File: src/rtl/mul_arb_pkg.sv
// Shared helpers for the time-shared multiplier arbiter:
// tag-width helper, stats counter width, saturating increment.
package mul_arb_pkg;

  localparam int CNT_W = 16;

  function automatic int idw_f(input int n);
    return (n <= 2) ? 1 : $clog2(n);
  endfunction

  function automatic logic [CNT_W-1:0] sat_inc(
    input logic [CNT_W-1:0] v,
    input logic             inc
  );
    if (inc && (v != '1)) return v + CNT_W'(1);
    return v;
  endfunction

endpackage

File: src/rtl/rr_arbiter.sv
// Combinational round-robin picker: first set req bit from ptr_i upward.
// Ports: req_i/ptr_i/en_i in; one-hot gnt_o, index idx_o, any_o out.
module rr_arbiter
  import mul_arb_pkg::*;
#(
  parameter int NREQ = 4,
  parameter int IDW  = idw_f(NREQ)
) (
  input  logic [NREQ-1:0] req_i,
  input  logic [IDW-1:0]  ptr_i,
  input  logic            en_i,
  output logic [NREQ-1:0] gnt_o,
  output logic [IDW-1:0]  idx_o,
  output logic            any_o
);

  always_comb begin
    int            jj;
    logic [IDW-1:0] j;
    logic          found;
    gnt_o = '0;
    idx_o = '0;
    any_o = 1'b0;
    found = 1'b0;
    jj    = 0;
    j     = '0;
    for (int k = 0; k < NREQ; k++) begin
      jj = int'(ptr_i) + k;
      if (jj >= NREQ) jj = jj - NREQ;
      j = IDW'(jj);
      if (en_i && !found && req_i[j]) begin
        found    = 1'b1;
        gnt_o[j] = 1'b1;
        idx_o    = j;
      end
    end
    any_o = found;
  end

endmodule

File: src/rtl/mul_share_arbiter.sv
// One registered NxN multiplier shared round-robin by NREQ requesters.
// Ports: CLK, RST(sync high), EN, R_IN1/2, D_IN1/2 in; ACK, R_OUT,
// D_OUT, BUSY out. MUL_ARB_STATS_EN adds GRANTS and STALLS counters.
module mul_share_arbiter
  import mul_arb_pkg::*;
#(
  parameter int N    = 16,
  parameter int NREQ = 4,
  parameter int IDW  = idw_f(NREQ)
) (
  input  logic              CLK,
  input  logic              RST,
  input  logic              EN,
  input  logic [NREQ-1:0]   R_IN1,
  input  logic [NREQ*N-1:0] D_IN1,
  input  logic [NREQ-1:0]   R_IN2,
  input  logic [NREQ*N-1:0] D_IN2,
  output logic [NREQ-1:0]   ACK,
  output logic [NREQ-1:0]   R_OUT,
  output logic [NREQ*N-1:0] D_OUT,
  output logic              BUSY
`ifdef MUL_ARB_STATS_EN
  ,
  output logic [NREQ*CNT_W-1:0] GRANTS,
  output logic [CNT_W-1:0]      STALLS
`endif
);

  logic [NREQ-1:0] elig;
  logic [NREQ-1:0] gnt;
  logic [IDW-1:0]  gidx;
  logic            gany;

  logic [IDW-1:0] ptr_q, ptr_d;
  logic           s1_v_q;
  logic [N-1:0]   s1_a_q, s1_b_q;
  logic [IDW-1:0] s1_id_q;
  logic           s2_v_q;
  logic [IDW-1:0] s2_id_q;
  logic [NREQ-1:0][N-1:0] dout_q;

  logic [2*N-1:0] full_p;
  logic [N-1:0]   s2_p_d;

  assign elig = R_IN1 & R_IN2;

  rr_arbiter #(
    .NREQ (NREQ),
    .IDW  (IDW)
  ) u_arb (
    .req_i (elig),
    .ptr_i (ptr_q),
    .en_i  (EN & ~RST),
    .gnt_o (gnt),
    .idx_o (gidx),
    .any_o (gany)
  );

  assign ACK = gnt;

  always_comb begin
    ptr_d = ptr_q;
    if (gany) begin
      ptr_d = (gidx == IDW'(NREQ-1)) ? '0 : gidx + IDW'(1);
    end
  end

  assign full_p = s1_a_q * s1_b_q;
  assign s2_p_d = (s1_b_q == '0) ? '0 : full_p[N-1:0];

  // The result slot is written on the same edge that loads stage 2,
  // so D_OUT already carries the product while R_OUT pulses.
  always_ff @(posedge CLK) begin
    if (RST) begin
      ptr_q   <= '0;
      s1_v_q  <= 1'b0;
      s1_a_q  <= '0;
      s1_b_q  <= '0;
      s1_id_q <= '0;
      s2_v_q  <= 1'b0;
      s2_id_q <= '0;
      dout_q  <= '0;
    end else if (EN) begin
      ptr_q   <= ptr_d;
      s1_v_q  <= gany;
      s1_a_q  <= D_IN1[gidx*N +: N];
      s1_b_q  <= D_IN2[gidx*N +: N];
      s1_id_q <= gidx;
      s2_v_q  <= s1_v_q;
      s2_id_q <= s1_id_q;
      if (s1_v_q) dout_q[s1_id_q] <= s2_p_d;
    end
  end

  always_comb begin
    R_OUT = '0;
    if (s2_v_q) R_OUT[s2_id_q] = 1'b1;
  end

  assign D_OUT = dout_q;
  assign BUSY  = s1_v_q | s2_v_q;

`ifdef MUL_ARB_STATS_EN
  logic [NREQ-1:0][CNT_W-1:0] grants_q;
  logic [CNT_W-1:0]           stalls_q;

  always_ff @(posedge CLK) begin
    if (RST) begin
      grants_q <= '0;
      stalls_q <= '0;
    end else if (EN) begin
      for (int i = 0; i < NREQ; i++) begin
        grants_q[i] <= sat_inc(grants_q[i], gnt[i]);
      end
      stalls_q <= sat_inc(stalls_q, |(elig & ~gnt));
    end
  end

  assign GRANTS = grants_q;
  assign STALLS = stalls_q;
`endif

endmodule

File: config.mk
export PLATFORM = asap7
export DESIGN_NAME = mul_share_arbiter
export DESIGN_NICKNAME = d
export VERILOG_FILES = /design/src/rtl/mul_arb_pkg.sv /design/src/rtl/rr_arbiter.sv /design/src/rtl/mul_share_arbiter.sv
export SDC_FILE = /design/constraint.sdc
export NUM_CORES = 1
export LEC_CHECK = 0
export BUFFER_PORTS_ARGS = -buffer_cell BUFx2_ASAP7_75t_R
export CORE_ASPECT_RATIO = 0.5
export CORE_MARGIN = 1
export CORE_UTILIZATION = 50
export CORNER = WC
export CTS_BUF_LIST = BUFx8_ASAP7_75t_R
export DETAILED_ROUTE_END_ITERATION = 6
export GPL_TIMING_DRIVEN = 0
export PLACE_DENSITY = 0.86
export SLEW_MARGIN = 25
export SYNTH_ARGS = -nofsm -noshare
export SYNTH_HDL_FRONTEND = slang
export SYNTH_SLANG_ARGS = --single-unit
export TNS_END_PERCENT = 20
File: constraint.sdc
# times in ps, capacitances in fF
create_clock -name CLK -period 2320 [get_ports CLK]
set_input_delay 464 -clock CLK [delete_from_list [all_inputs] [get_ports CLK]]
set_output_delay 464 -clock CLK [all_outputs]
set_load 0.5 [all_outputs]
==> results.yml, run 1 <==
sta:
  finalSetupViolCount: 0
  whs_ps: 104
  period_share_pct: 61.1
  slew_headroom_pct: 33.2
  timing_hold_violations_final: 0
  fmax_ghz: 0.706
  rsz0062_at_grt: "false"
  clock-skew-final_ps: 6.04
  fin_crit_ps: 1417
  fin_tns_setup_ps: 0
  worstMarginPinSlew_ps: 214
  slew_viol_final: 0
place:
  dp_hpwl_mm: 2.69
  gp_congestion: 0.587
  port_buffers: 210
pwr:
  power.density_mw_per_mm2: 1770
  irDropWorstVdd_mv: 0.781
  p_leak_nw: 2200
yosys:
  synth.cell_area_sq_um: 145
  synthCells: 1225
  synth-compound-area-share_pct: 21.5
  synth-adder-area-share_pct: 12.3
  synth.avg_cell_area_sq_um: 0.118
  synth_seq_cells: 104
  yosys_warnings: 1
  synth_cell_types: 41
  synth-xor-area-share_pct: 9.56
  synthSimpleGateAreaFrac_pct: 22.0
  synth_fp_nets: 1441
  synth_comb_area_leader: "simple AND/OR/NAND/NOR gates"
  yosysSeqAreaShare_pct: 20.9
critical_path:
  cp-start-kind: "register"
  cp.arrival_ps: 1482
  cp-end-kind: "register"
  path_max_fanout: 10
  critPathKind: "register to register"
  required_ps: 2385
cts:
  ctsResizeCount: 0
  h-tree-depth: 3
  clockBufferDepth: 2
  clk_pin_slew_worst_paths_ps: 30
  cts.hold.buffers_added: 0
  cts_root_buffer: "BUFx8"
  postCtsSetupBuffers: 0
  clock_latency_ps: 84
  cts_sinks: 104
  cts_tree: "built"
  cts_buffers: 9
floorplan:
  boundaryPins: 212
  initial_core_util_pct: 50.8
  die_h_um: 14.0
  die_area_sq_um: 366
  rows: 44
  fp.dieW_um: 26.1
  fp.coreArea_sq_um: 285
run_status:
  status: "finished, final reports clean"
final_layout:
  n_antenna_cell: 0
  nNetsFinal: 1664
  syn_to_final_growth_pct: 14.4
  drive_gt1_share_pct: 47.1
global_route:
  grt_pass1_wl_mm: 5.01
  grt_max_degree: 19
  grt_pass1_vias: 10275
  grt-ovfl-total: 0
  track_usage_pct: 10.7
drt:
  wirelength_mm: 3.17
  drc_errors: 0
  ant_nets: 0
  avgViaCountPerCell: 6.99
  first_pass_iters: 4
  post_drt_wl_per_cell_um: 2.05
  num_vias: 10773
  drtIter0Drc: 242
flow_run:
  drv_cap: 0
hold_path:
  hp-class: "register to register"
## state kept, by name (all words and copies together), names as in the netlist
signal	flops
s2_id_q	2
s2_v_q	1
ptr_q	2
s1_b_q	16
s1_a_q	16
s1_v_q	1
s1_id_q	2
D_OUT	64
## cells in the final DEF (no fill, tap or decap), types with 16 or more instances in the layout
cell	instances
NOR2x1	128
INVx1	190
DFFHQNx1	104
AND2x2	83
XOR2x2	26
AOI221x1	32
BUFx2	339
OR3x1	18
MAJx2	16
OA211x2	67
OR2x2	40
XNOR2x2	55
AO21x1	43
AOI21x1	72
NAND2x1	62
FAx1	77
## metal layers
layer  track usage [%]  wire (um)
M7                   0          0
M6                   0          0
M5                3.79        182
M4                3.27        375
M3                20.9       1470
M2                24.4       1140
## final cells by class
| class | instances | area [sq um] |
|---|---|---|
| Clock inverter | 6 | 1.05 |
| Clock buffer | 10 | 1.75 |
| Tap cell | 88 | 2.57 |
| Inverter | 192 | 8.43 |
| Multi-Input combinational cell | 784 | 94.8 |
| Fill cell | 1471 | 120 |
| Timing Repair Buffer | 212 | 15.5 |
| Buffer | 145 | 11.5 |
| Sequential cell | 104 | 30.3 |
## through the flow
step                cells  power [W]  utilization [%]  worst slack (ps)  cell area (sq um)
floorplan            1225   0.000235                -              1022                145
global placement     1523   0.000264             57.1               929                163
detailed placement   1523   0.000266             57.1               913                163
CTS                  1539   0.000293             58.0               906                166
global route         1541   0.000306             58.1               848                166
finish               1541   0.000294             58.1               903                166
## report_power, final
part / leakage [nW] / internal, W / switching (W) / total, W
Sequential: 274 / 0.0000514 / 0.00000469 / 0.0000563
Clock: 43.4 / 0.0000128 / 0.0000157 / 0.0000286
Combinational: 1880 / 0.0000903 / 0.000117 / 0.000209
Total: 2200 / 0.000155 / 0.000137 / 0.000294
## kinds of logic after synthesis
family,count (synthesis)
flip-flops,104
AO/OA/AOI/OAI,246
AND/OR/NAND/NOR,359
XOR/XNOR,86
adder cells (fa/ha/maj),93
buffers and inverters,337
## final timing paths
path | slack [ps] | start | to | cells after the start
worst min register to register | 104 | s1_b_q[15]$_SDFFE_PP0P_ | s1_b_q[15]$_SDFFE_PP0P_ | 2
worst min-delay path | 104 | s1_b_q[15]$_SDFFE_PP0P_ | s1_b_q[15]$_SDFFE_PP0P_ | 2
worst max register to register | 903 | s1_a_q[0]$_SDFFE_PP0P_ | D_OUT[46]$_SDFFE_PP0P_ | 23
worst max-delay path | 903 | s1_a_q[0]$_SDFFE_PP0P_ | D_OUT[46]$_SDFFE_PP0P_ | 23
## cell usage after synthesis, drive strengths merged
library cell | number | share of area (%)
NAND3 | 2 | 0.22
AO221 | 1 | 0.10
DFFHQN | 104 | 21
OR4 | 4 | 0.28
NAND2 | 63 | 3.8
OA211 | 67 | 5.4
AND3 | 12 | 0.72
INV | 192 | 5.8
BUF | 145 | 8.0
XOR2 | 26 | 2.9
MAJ | 16 | 1.4
OAI21 | 5 | 0.40
OA22 | 1 | 0.10
OR5 | 1 | 0.080
OA221 | 1 | 0.16
AOI211 | 4 | 0.48
AND2 | 83 | 5.0
AOI22 | 1 | 0.10
OR3 | 19 | 1.2
AO21 | 43 | 2.6
AO211 | 1 | 0.16
OR2 | 40 | 2.4
AND4 | 4 | 0.28
OA21 | 11 | 0.77
AND5 | 2 | 0.16
AOI21 | 72 | 5.8
OA31 | 5 | 0.75
AO22 | 2 | 0.19
AOI221 | 32 | 4.5
FA | 77 | 11
XNOR2 | 60 | 6.7
NOR2 | 129 | 7.8
## worst max-delay path, stage by stage, from the launching register on
cell	delay, ps
DFFHQNx1	76
BUFx2	52
BUFx2	67
BUFx2	75
NOR2x1	43
FAx1	60
INVx1	32
FAx1	98
OR3x1	56
INVx1	27
FAx1	109
XOR2x2	68
FAx1	123
INVx1	41
FAx1	50
MAJx2	59
MAJx2	48
MAJx2	46
MAJx2	48
MAJx2	46
MAJx2	45
XNOR2x1	42
OA211x2	54
BUFx2	26
Note: power is estimated with default switching activity, not from simulation.
==> run 2: changes to the inputs <==
Settings changed: PLACE_DENSITY 0.86 to 0.89.
Clock period 2320 ps to 1210 ps, I/O delays scaled along.
==> results.yml, run 2 (synthesized netlist as in run 1, its figures left out) <==
pwr:
  combPwrFrac_pct: 73.1
  p_seq_share_pct: 17.9
  p_leak_nw: 2350
  power.density_mw_per_mm2: 3430
  irDropWorstVdd_mv: 1.54
  p_clk_share_pct: 8.9
  internal_power_w: 0.000320
  switching_share_pct: 45.9
  switchingPower_w: 0.000274
sta:
  period_share_pct: 99.5
  clock-skew-final_ps: 5.48
  rsz0062_at_grt: "true"
  slew_headroom_pct: 51.9
  fin_tns_setup_ps: 0
  fmax_ghz: 0.831
  worstMarginPinSlew_ps: 154
  fin_crit_ps: 1204
  timing_hold_violations_final: 0
  finalSetupViolCount: 0
  slew_viol_final: 0
drt:
  first_pass_iters: 4
  ant_nets: 0
  wl_m3_mm: 1.71
  num_vias: 11324
  drc_errors: 0
  dr_wl_m4_um: 381
  post_drt_wl_per_cell_um: 2.11
  drtIter0Drc: 218
  wl_m2_mm: 1.16
  avgViaCountPerCell: 6.96
  wirelength_mm: 3.43
hold_path:
  min_to: "s1_b_q[15]$_SDFFE_PP0P_"
  hold_path_startpoint: "s1_b_q[15]$_SDFFE_PP0P_"
  worstHoldPathCells: 2
  hp-class: "register to register"
cts:
  h-tree-depth: 3
  clk_pin_slew_worst_paths_ps: 30
  clock_latency_ps: 85
  cts_root_buffer: "BUFx8"
  cts_tree: "built"
  cts_buffers: 9
  cts_sinks: 104
  clockBufferDepth: 2
  cts.hold.buffers_added: 0
critical_path:
  cp-start-kind: "register"
  path_max_fanout: 9
  regToRegStartpoint: "s1_b_q[3]$_SDFFE_PP0P_"
  ff2ff_setup_slack_ps: 6
  required_ps: 1290
  cp.arrival_ps: 1285
  critPathKind: "register to register"
  cp-end-kind: "register"
  rr_endpoint: "D_OUT[14]$_SDFFE_PP0P_"
  rr_worst_depth: 21
global_route:
  grt-ovfl-total: 0
  grt_pass1_vias: 10488
  grt_pass1_wl_mm: 5.13
  track_usage_pct: 11.0
  grt_max_degree: 20
final_layout:
  nNetsFinal: 1750
  fin_cells: 1627
  final_common_cell: "BUFx2"
  drive_gt1_share_pct: 50.4
  largest_reg_flops: 64
  layout_common_cells: "396 x BUFx2, 190 x INVx1, 124 x NOR2x1"
  syn_to_final_growth_pct: 19.9
  n_antenna_cell: 0
place:
  dp_hpwl_mm: 2.72
  port_buffers: 210
  gp_congestion: 0.607
  placed_cells: 1523
floorplan:
  fp.dieW_um: 26.1
  fp.coreArea_sq_um: 285
  die_h_um: 14.0
  die_area_sq_um: 366
  rows: 44
  initial_core_util_pct: 50.8
  boundaryPins: 212
flow_run:
  drv_cap: 0
run_status:
  status: "finished, final reports clean"
## run 2: cell count changes in the layout (fill, tap and decap cells not counted), moves of 2 or more
cell	previous run	this run
BUFx5	0	2
INVx5	0	3
BUFx3	12	24
BUFx6f	3	15
NOR2x1	128	124
CKINVDCx6p67	2	0
BUFx12f	3	6
INVx4	2	0
NOR2x2	1	5
BUFx2	339	396
## run 2: critical path, stage by stage (launching register included)
cell and delay (ps):
DFFHQNx1 103, BUFx6f 47, NOR2x1 25, FAx1 80
INVx1 34, FAx1 83, OR3x1 60, INVx2 19
FAx1 89, XOR2x2 72, FAx1 88, INVx1 39
FAx1 42, MAJx2 57, MAJx2 48, MAJx2 45
MAJx2 44, MAJx2 47, MAJx2 45, XNOR2x1 44
OA211x2 54, BUFx2 30
## run 2: worst max path at each step
stage / slack [ps] / endpoint / cells after the start / from
global route: -35 / D_OUT[14]$_SDFFE_PP0P_ / 21 / s1_b_q[3]$_SDFFE_PP0P_
CTS: 0.8 / D_OUT[14]$_SDFFE_PP0P_ / 21 / s1_b_q[3]$_SDFFE_PP0P_
global placement: -85 / D_OUT[46]$_SDFFE_PP0P_ / 22 / s1_a_q[1]$_SDFFE_PP0P_
detailed placement: -107 / D_OUT[63]$_SDFFE_PP0P_ / 20 / s1_b_q[2]$_SDFFE_PP0P_
floorplan: 1 / D_OUT[14]$_SDFFE_PP0P_ / 23 / s1_a_q[0]$_SDFFE_PP0P_
finish: 6 / D_OUT[14]$_SDFFE_PP0P_ / 21 / s1_b_q[3]$_SDFFE_PP0P_
## run 2: power by group through the flow
stage | Clock (W) | Combinational (W) | Sequential (W)
global route | 0.0000561 | 0.000457 | 0.000107
finish | 0.0000533 | 0.000436 | 0.000107
floorplan | 0 | 0.000340 | 0.000109
global placement | 0 | 0.000394 | 0.000111
CTS | 0.0000536 | 0.000413 | 0.000107
detailed placement | 0 | 0.000398 | 0.000111
## run 2: area by class of cell
cell class                 count  area (sq um)
sequential                   104          30.3
multi-input combinational    784          95.0
inverter                     192          8.44
clock inverter                 7          1.05
tap                           88          2.57
timing repair buffer         302          22.2
fill                        1283           112
buffer                       141          12.8
clock buffer                   9          1.57
## run 2: metrics by stage
| stage | util [%] | hold slack [ps] | setup slack, ps | area (sq um) | power, W |
|---|---|---|---|---|---|
| after floorplan | - | 99.5 | 1.35 | 145 | 0.000449 |
| after global placement | 57.1 | 104 | -84.8 | 163 | 0.000504 |
| after detailed placement | 57.1 | 105 | -107 | 163 | 0.000509 |
| after CTS | 58.7 | 105 | 0.782 | 168 | 0.000574 |
| after global routing | 60.9 | 112 | -35.1 | 174 | 0.000621 |
| final | 60.9 | 105 | 5.96 | 174 | 0.000596 |
## run 2: what timing repair did
action,4_1_cts,5_1_grt
gates resized for setup,23,36
setup buffers,19,73
pin swaps,16,37
setup endpoints to repair,20,8
## run 2: per-layer routing
metal  track usage (%)  vias to the layer above  part of all wire [%]
M6                   0                        2                     0
M4                2.81                      187                    11
M7                   0                        -                     0
M1                   -                     4267                     -
M2                24.8                     6082                    34
M3                22.1                      783                    50
M5                3.38                        3                   5.0
==> run 3: changes to the inputs <==
Settings changed: BUFFER_PORTS_ARGS -buffer_cell BUFx2_ASAP7_75t_R to -buffer_cell BUFx3_ASAP7_75t_R, GPL_TIMING_DRIVEN 0 to not set.
==> results.yml, run 3 (synthesized netlist as in run 1, its figures left out) <==
run_status:
  status: "finished, final reports clean"
drt:
  ant_nets: 0
  dr_wl_m4_um: 348
  avgViaCountPerCell: 7.13
  drc_errors: 0
  drtIter0Drc: 253
  num_vias: 10567
  wl_m3_mm: 1.61
  wirelength_mm: 3.18
  wl_m2_mm: 1.05
  first_pass_iters: 4
  post_drt_wl_per_cell_um: 2.14
floorplan:
  initial_core_util_pct: 50.8
  die_area_sq_um: 366
  boundaryPins: 212
  die_h_um: 14.0
  rows: 44
  fp.dieW_um: 26.1
  fp.coreArea_sq_um: 285
final_layout:
  nNetsFinal: 1606
  stdcell_area_sq_um: 167
  n_antenna_cell: 0
  fill_cells: 1298
  layout_common_cells: "222 x BUFx3, 188 x INVx1, 126 x NOR2x1"
  multi_input_area_sq_um: 95.0
  syn_to_final_growth_pct: 14.8
  seqCellArea_sq_um: 30.4
  largest_reg_flops: 64
  final_common_cell: "BUFx3"
  drive_gt1_share_pct: 45.7
  fin_cells: 1483
pwr:
  power.density_mw_per_mm2: 3470
  combPwrFrac_pct: 71.1
  switchingPower_w: 0.000267
  p_seq_share_pct: 19.4
  irDropWorstVdd_mv: 1.54
  switching_share_pct: 46.2
  p_clk_share_pct: 9.5
  internal_power_w: 0.000308
  p_leak_nw: 2250
critical_path:
  cp-end-kind: "register"
  critPathKind: "register to register"
  rr_worst_depth: 20
  cp-start-kind: "register"
  path_buf_inv: 4
  cp_cell_sequence: "BUFx4f -> NOR2x1 -> FAx1 -> INVx1 -> FAx1 -> OR3x1 -> INVx2 -> FAx1 -> XOR2x2 -> FAx1 -> INVx1 -> FAx1 -> MAJx2 -> MAJx2 -> MAJx2 -> MAJx2 -> MAJx2 -> MAJx2 -> XNOR2x1 -> OA211x2"
  path_max_fanout: 14
  crit_slowest_cell: "FAx1"
  rr_endpoint: "D_OUT[30]$_SDFFE_PP0P_"
  required_ps: 1272
  regToRegStartpoint: "s1_a_q[3]$_SDFFE_PP0P_"
  crit_top_cell: "MAJx2"
  ff2ff_setup_slack_ps: 32
  cpPeakStageDelay_ps: 102
  critPathTopFamily: "adder cells"
  cp.arrival_ps: 1241
global_route:
  grt_max_degree: 67
  grt-ovfl-total: 0
  grt_pass1_wl_mm: 5.02
  track_usage_pct: 10.6
  grt_pass1_vias: 10344
sta:
  finalSetupViolCount: 0
  slew_headroom_pct: 34.7
  slew_viol_final: 0
  timing_hold_violations_final: 0
  fin_crit_ps: 1178
  fmax_ghz: 0.849
  period_share_pct: 97.4
  clock-skew-final_ps: 6.97
  setup_ws_ps: 31.6
  worstMarginPinSlew_ps: 209
cts:
  clock_latency_ps: 85
  clockBufferDepth: 2
  cts.hold.buffers_added: 0
  cts_sinks: 104
  clk_pin_slew_worst_paths_ps: 31
  cts_root_buffer: "BUFx8"
  cts_tree: "built"
  cts_buffers: 9
  h-tree-depth: 3
hold_path:
  worstHoldPathCells: 2
  hp-class: "register to register"
  min_to: "s1_a_q[15]$_SDFFE_PP0P_"
  hold_path_startpoint: "s1_a_q[15]$_SDFFE_PP0P_"
place:
  placed_cells: 1421
  dpl_cell_area_sq_um: 159
  port_buffers: 211
  pre_cts_slack_ps: -35.6
  dp_hpwl_mm: 2.60
  gp_congestion: 0.593
flow_run:
  drv_cap: 0
[run 3: changes by cell type in the layout (fill, tap and decap cells not counted), sizes merged]
cell,before,now
BUF,452,308
CKINVDC,2,4
INV,197,195
[run 3: worst reg2reg max path, delay by kind of cell, from the launching register on]
kind / cells / stage delay, ps
XOR/XNOR: 2 / 104
buffers and inverters: 4 / 136
adder cells (fa/ha/maj): 11 / 679
flip-flops: 1 / 80
AND/OR/NAND/NOR: 2 / 104
AO/OA/AOI/OAI: 1 / 54
[run 3: layout make-up]
cell class / count / area share (%)
clock buffers: 9 / 0.945
clock inverters: 7 / 0.954
inverters: 192 / 5.08
multi-input cells: 784 / 57.0
flip-flops and latches: 104 / 18.2
well taps: 88 / 1.54
repair buffers: 299 / 16.2
[run 3: through the flow]
stage	utilization, %	hold slack [ps]	total power (W)	setup TNS (ps)
finish	58.3	107	0.000577	0
detailed placement	55.7	106	0.000500	-247
global placement	55.1	105	0.000489	-8.90
floorplan	-	99.5	0.000449	0
CTS	57.1	107	0.000560	-0.858
global route	58.3	113	0.000600	-1.99
[run 3: how the worst max path moves through the flow]
stage	startpoint	to	cells past startpoint	slack, ps
finish	s1_a_q[3]$_SDFFE_PP0P_	D_OUT[30]$_SDFFE_PP0P_	20	32
floorplan	s1_a_q[0]$_SDFFE_PP0P_	D_OUT[14]$_SDFFE_PP0P_	23	1
global route	s1_a_q[5]$_SDFFE_PP0P_	D_OUT[30]$_SDFFE_PP0P_	22	-1
detailed placement	s1_a_q[2]$_SDFFE_PP0P_	D_OUT[30]$_SDFFE_PP0P_	20	-36
global placement	s1_a_q[2]$_SDFFE_PP0P_	D_OUT[46]$_SDFFE_PP0P_	20	-3
CTS	s1_b_q[7]$_SDFFE_PP0P_	D_OUT[63]$_SDFFE_PP0P_	15	-0.9
[run 3: what timing repair did]
action | 4_1_cts | 5_1_grt
pin swaps | 11 | 22
setup endpoints to repair | 8 | 12
resized for setup | 0 | 14
setup buffers | 12 | 30
[run 3: per-layer routing]
layer	GRT usage, %	up-vias	share of wire (%)
M1	-	3979	-
M2	22.9	5662	33
M3	22.2	746	51
M4	2.83	180	11
M5	3.65	0	5.3
M6	0	0	0
M7	0	-	0
[run 3: power groups by stage]
stage	clock network, W	registers, W	logic [W]
after floorplan	0	0.000109	0.000340
after global placement	0	0.000117	0.000372
after detailed placement	0	0.000118	0.000383
after CTS	0.0000553	0.000114	0.000391
after global routing	0.0000581	0.000113	0.000429
final	0.0000547	0.000112	0.000410
